File: src/rtl/wb_regfile.sv
// Writeback stage: selects ALU/memory datum, commits GPR and HI/LO writes, serves bypassed reads.
// Write latency 1 cycle to storage, 0 cycles to read ports; no backpressure, every writeback commits.
module wb_regfile #(
  parameter int DATA_W = 32,
  parameter int ADDR_W = 5
) (
  input  logic              clk,
  input  logic              rst,
  input  logic              WriteReg_WB,
  input  logic [ADDR_W-1:0] target_WB,
  input  logic              MemOrAlu_WB,
  input  logic [DATA_W-1:0] ALU_data_WB,
  input  logic [DATA_W-1:0] MEM_data_WB,
  input  logic              we_hi_WB,
  input  logic              we_lo_WB,
  input  logic [DATA_W-1:0] hi_WB,
  input  logic [DATA_W-1:0] lo_WB,
  input  logic [ADDR_W-1:0] raddr1,
  input  logic [ADDR_W-1:0] raddr2,
  output logic [DATA_W-1:0] rdata1,
  output logic [DATA_W-1:0] rdata2,
  output logic [DATA_W-1:0] hi_o,
  output logic [DATA_W-1:0] lo_o,
  output logic [DATA_W-1:0] wb_data
);

  localparam int DEPTH = 1 << ADDR_W;

  logic [DATA_W-1:0] gpr_q [DEPTH];
  logic [DATA_W-1:0] gpr_d [DEPTH];
  logic [DATA_W-1:0] hi_q, hi_d;
  logic [DATA_W-1:0] lo_q, lo_d;
  logic              gpr_wr;

  assign wb_data = MemOrAlu_WB ? MEM_data_WB : ALU_data_WB;
  assign gpr_wr  = WriteReg_WB && (target_WB != '0);

  always_comb begin
    gpr_d = gpr_q;
    hi_d  = hi_q;
    lo_d  = lo_q;
    if (gpr_wr) gpr_d[target_WB] = wb_data;
    if (we_hi_WB) hi_d = hi_WB;
    if (we_lo_WB) lo_d = lo_WB;
  end

  always_ff @(posedge clk) begin
    if (!rst) begin
      for (int i = 0; i < DEPTH; i++) gpr_q[i] <= '0;
      hi_q <= '0;
      lo_q <= '0;
    end else begin
      gpr_q <= gpr_d;
      hi_q  <= hi_d;
      lo_q  <= lo_d;
    end
  end

  // Address 0 never bypasses, so a discarded write to $zero cannot leak onto a read port.
  always_comb begin
    rdata1 = '0;
    rdata2 = '0;
    hi_o   = '0;
    lo_o   = '0;
    if (rst) begin
      if (raddr1 != '0) rdata1 = (gpr_wr && target_WB == raddr1) ? wb_data : gpr_q[raddr1];
      if (raddr2 != '0) rdata2 = (gpr_wr && target_WB == raddr2) ? wb_data : gpr_q[raddr2];
      hi_o = we_hi_WB ? hi_WB : hi_q;
      lo_o = we_lo_WB ? lo_WB : lo_q;
    end
  end

endmodule

File: config.mk
export PLATFORM = asap7
export DESIGN_NAME = wb_regfile
export DESIGN_NICKNAME = d
export VERILOG_FILES = /design/src/rtl/wb_regfile.sv
export SDC_FILE = /design/constraint.sdc
export NUM_CORES = 2
export LEC_CHECK = 0
export ABC_AREA = 1
export BUFFER_PORTS_ARGS = -buffer_cell BUFx2_ASAP7_75t_R
export CORE_MARGIN = 1.5
export CORE_UTILIZATION = 64
export CORNER = WC
export CTS_BUF_LIST = BUFx2_ASAP7_75t_R
export CTS_CLUSTER_SIZE = 24
export DETAILED_ROUTE_END_ITERATION = 7
export HOLD_SLACK_MARGIN = 2.0
export PLACE_DENSITY = 0.84
export SYNTH_ARGS = -nofsm -noshare
export SYNTH_HDL_FRONTEND = slang
export SYNTH_SLANG_ARGS = --single-unit
File: constraint.sdc
# times in ps, capacitances in fF
create_clock -name clk -period 560 [get_ports clk]
set_input_delay 112 -clock clk [delete_from_list [all_inputs] [get_ports clk]]
set_output_delay 112 -clock clk [all_outputs]
set_load 1 [all_outputs]
---- Word level (Yosys, flattened, before mapping) ----
Index checks and enable logic that the tools add are counted.
word-level totals
  register bits ........................... 1,088
  input bits .............................. 149
  output and inout bits ................... 160
cells by class
  eq/ne operators ......................... 2
  reduce and logical (&&, ||, !) cells .... 7
  mux-type cells .......................... 20
  bitwise gates (word level) .............. 3
  order comparisons ....................... 4
operators by type and width
  cell                                                                           count
  1024-bit bitwise mux                                                           1
  32-bit 2-to-1 mux                                                              16
  32-bit binary-select mux with 5-bit select                                     2
  32-bit demux with 5-bit select                                                 1
  6-bit greater-or-equal comparator (second input constant)                      3
  5-bit NOT with 6-bit output                                                    3
  5-bit nonzero test                                                             3
  5-bit == test                                                                  2
  6-bit by 1-bit less-than comparator with 1-bit output (second input constant)  1
  1-bit logical AND                                                              4

---- Logic depth before layout (Yosys ltp) ----
  depth in word-level cells ............... 7
  mapped depth ............................ 11
  depth with buffers taken out ............ 9

---- Worst setup path before layout ----
No wires, ideal clock.
  path kind ............................... input -> output
  from .................................... input port raddr2[3]
  to ...................................... output port rdata2[10]
  path slack .............................. 43.0 ps
  stages .................................. 10
  buffers on the path ..................... 4
  required time ........................... 448.0 ps
  arrival time ............................ 405.0 ps
  cell sequence ........................... BUFx6f > XNOR2x2 > AND3x1 > AND3x2 > BUFx12f > INVx4 > BUFx12f > BUFx12f > OAI21x1 > AOI21x1
on the way
  word-level cells in the longest chain between the ends .. 7
ends and longest elaborated chain
  what                                                   line  RTL
  start, declared                                        19    input logic [ADDR_W-1:0] raddr2,
  5-bit NOT with 6-bit output (implied by the code)      67    if (raddr2 != '0) rdata2 = (gpr_wr && target_WB == raddr2) ? wb_data : gpr_q[raddr2];
  32-bit binary-select mux with 5-bit select             67
  32-bit 2-to-1 mux (implied by the code) (2 in series)  67
  32-bit 2-to-1 mux                                      67
  32-bit 2-to-1 mux *                                    67
  32-bit 2-to-1 mux *                                    65    if (rst) begin
  end, declared                                          21    output logic [DATA_W-1:0] rdata2,
Every way passes the cells marked *; elsewhere a longest branch is shown, timed or not. The select of a mux whose other input is x is not followed.

---- Worst setup path after layout ----
  from .................................... register gpr_q[567] (netlist name)
  to ...................................... output port rdata1[23]
on the way
  word-level cells in the longest chain between the ends .. 6
ends and longest elaborated chain
  what                                                   line  RTL
  start, declared                                        29    logic [DATA_W-1:0] gpr_q [DEPTH];
  start signal, assigned                                 53    gpr_q <= gpr_d;
  32-bit binary-select mux with 5-bit select             66    if (raddr1 != '0) rdata1 = (gpr_wr && target_WB == raddr1) ? wb_data : gpr_q[raddr1];
  32-bit 2-to-1 mux (implied by the code) (2 in series)  66
  32-bit 2-to-1 mux (2 in series)                        66
  32-bit 2-to-1 mux                                      65
  end, declared                                          20    output logic [DATA_W-1:0] rdata1,
No other way between the ends. The select of a mux whose other input is x is not followed.

==> reports/qor.yml <==
synthesis:
  synthFlopType: "DFFHQNx1"
  ys_ff_latch: 1056
  syn_area_mm2: 0.00103
  async_reset_ff_frac: 0
  yosysSeqAreaShare: 0.300
  synth_top_area_share: 0.300
  synth_top_area_cell: "DFFHQNx1"
  syn_avg_cell_area_um2: 0.119
  netlist-cell-type-count: 35
  yosys_warnings: 1
  yosysMostFrequentCell: "OA21x2"
  ys_top_cells_by_area: "DFFHQNx1, OA21x2, OAI21x1, AOI21x1, NOR2x1"
  syn-num-nets: 8770
  netlist_top_cells_count: "OA21x2, DFFHQNx1, BUFx2, NOR2x1, OAI21x1"
  postSynthCellCount: 8621
clock_tree:
  cts_tree: "built"
  cts_sinks: 1056
  clk_latency_ps: 264
  clock_path_buffers: 3
  cts_buffers: 189
  root_buffer: "BUFx2"
  cts-htree-levels: 4
  clk_pin_slew_ps: 55
worst_setup_path:
  endpoint_kind: "output port"
  startpoint_type: "flop"
  crit_arrival_ps: 660
  critPathMostFrequentCell: "NAND2x1"
  reg2regPathDepth: 6
  worst_ep_required_time_ps: 448
  critPathMaxStageDelay_ps: 96
  path_max_fanout: 2
  path_cells: "INVx2 -> BUFx3 -> NAND2x1 -> AO21x1 -> AOI21x1 -> OAI21x1 -> NAND2x1 -> NAND2x1 -> AOI21x1 -> BUFx3"
  crit_path_top_delay_cell: "DFFHQNx1"
  path_class: "flop to output port"
cells_and_area:
  syn2layout_area_growth_pct: 8.65
  nets: 9398
  nFillCells: 6872
  drive_above_1_share: 0.433
  multi_input_area_um2: 587
  final_cell_area_mm2: 0.00112
  register_area_um2: 308
  diodes: 0
placed_design:
  placed_cell_area_mm2: 0.00104
  place.gp.congestion: 0.668
  dpl.hpwl_mm: 23.4
  port_buffers: 308
run_status:
  status: "complete, but fails checks"
  violations: "slew limit, setup timing"
sta:
  setup_viol: 128
  skew_ps: 0
  fin_crit_sh: 1.38
  slew_viol_final: 30
  fin_ws_ps: -212
  clock.fmax_mhz: 1300
  fin_setup_tns_ps: -12874
  holdWs_ps: 31.3
  rsz0062_at_grt: "true"
  worst_slew_pin_slew_ps: 325
  max_slew_margin: -0.0160
  finalCriticalPeriod_ps: 772
  hold_viol_final: 0
power:
  p_comb_frac: 0.216
  p_leak_nw: 15000
  netSwitchingFraction: 0.327
  p_per_area_mw_per_mm2: 3380
  peakVddDrop_mv: 1.85
  p_seq_frac: 0.480
  p_int_mw: 2.52
  clock_power_share: 0.304
  switchingPower_mw: 1.24
  total_power_mw: 3.78
route:
  drt-vias-per-instance: 9.37
  wl_m2_mm: 8.76
  wl_m3_mm: 17.0
  dr.pass1.iters: 6
  drt-initial-drc-count: 2184
  route.detailed.drc: 0
  wl_m4_mm: 8.31
  wirelength_mm: 37.6
  via_count: 91408
  routedWlPerCell_um: 3.86
  ant_nets: 0
global_route:
  grt-busiest-layer: "M3"
  first_global_vias: 77301
  grt_max_degree: 110
  grt-ovfl-total: 0
  m2_usage: 0.438
  use_m4: 0.130
  track_usage: 0.226
  grtUsagem3: 0.439
  grt_pass1_wl_mm: 50.3
die:
  fp.dieH_um: 43.1
  initial_core_util: 0.647
  die_area_mm2: 0.00186
  core_mm2: 0.00159
  die_x_um: 43.1
  io_pins: 309
  rows: 147
flow_run:
  maxCapViolCount: 0
min_path:
  hold_depth: 5
  min_path_type: "input pin to flop"
-- state kept, by name, summed over array words and instances (netlist names) --
| name | count |
|---|---|
| gpr_q | 992 |
| hi_q | 32 |
| lo_q | 32 |
-- path summary, 6_finish.rpt --
check | startpoint | endpoint | slack (ps)
max | gpr_q[567]$_SDFFE_PN0P_ | rdata1[23] | -212
min | ALU_data_WB[8] | gpr_q[744]$_SDFFE_PN0P_ | 31
max reg2reg | hi_q[6]$_DFF_P_ | hi_q[6]$_DFF_P_ | 257
min reg2reg | gpr_q[883]$_SDFFE_PN0P_ | gpr_q[883]$_SDFFE_PN0P_ | 94
-- what timing repair did --
action                                 4_1_cts  5_1_grt
pin swaps                                  356      200
setup buffers                              223       93
setup endpoints to repair                  128      128
gates resized for setup                    155       64
endpoints found under the hold margin      141      150
hold buffers                               332       51
-- metrics by stage --
| stage | utilization | std cells | worst slack, ps |
|---|---|---|---|
| finish | 0.703 | 9754 | -212 |
| global route | 0.703 | 9754 | -241 |
| CTS | 0.695 | 9610 | -185 |
| detailed placement | 0.652 | 8727 | -87.7 |
| global placement | 0.652 | 8727 | -88.1 |
| floorplan | - | 8621 | 43.0 |
-- cells in the final DEF, fill, tap and decap left out, types with 4 or more instances in the layout --
cell type  instances
OAI22x1           15
NOR2x1           886
AO22x1            74
BUFx5             65
INVx1            545
AOI211x1          39
BUFx3            305
AND2x2           143
DFFHQNx1        1056
INVx4             12
OA211x2          479
AND3x1            22
AOI22x1           51
BUFx2           1342
AO21x1           257
INVx5              5
XNOR2x2            8
INVx3             25
NAND2x2            4
OAI21x1          842
NOR3x1            15
AO21x2            32
BUFx8              6
INVx2             85
INVx6              4
AOI21x1          692
NAND2x1          776
BUFx6f           295
NAND3x1           45
NOR2x2            15
AND2x4            12
OA21x2          1220
-- worst max-delay path: cells and delay by family, from the launching register on --
kind / cells / cell delay (ps)
DFF: 1 / 96
buffers and inverters: 3 / 95
and+or+nand+nor: 3 / 81
AOI/OAI and AO/OA: 4 / 116
-- layout make-up --
class / instances / area share
sequential: 1056 / 0.276
tap: 368 / 0.00961
inverter: 634 / 0.0269
multi-input combinational: 5633 / 0.526
timing repair buffer: 1735 / 0.140
clock buffer: 280 / 0.0183
clock inverter: 48 / 0.00386
-- power groups by stage --
stage | Sequential, mW | Clock [mW] | Combinational, mW
5_1_grt | 1.81 | 1.18 | 0.821
3_3_place_gp | 1.88 | 0 | 0.707
4_1_cts | 1.81 | 1.09 | 0.761
6_report | 1.81 | 1.15 | 0.816
2_1_floorplan | 1.88 | 0 | 0.541
3_5_place_dp | 1.88 | 0 | 0.714
-- logic make-up (layout without fill, tap and decap cells) --
family | after synthesis | count (layout) | share of synthesized area
simple gates | 1921 | 1921 | 0.169
compound gates | 3704 | 3704 | 0.400
buf+inv | 1932 | 2697 | 0.130
flops | 1056 | 1056 | 0.300
xor+xnor | 8 | 8 | 0.00125
-- per-layer routing --
layer / vias up / part of all wire
M3: 11885 / 0.45
M7: - / 0.00035
M2: 46797 / 0.23
M4: 2711 / 0.22
M5: 230 / 0.088
M6: 10 / 0.0062
M1: 29775 / -
(Power assumes the default switching activity.)
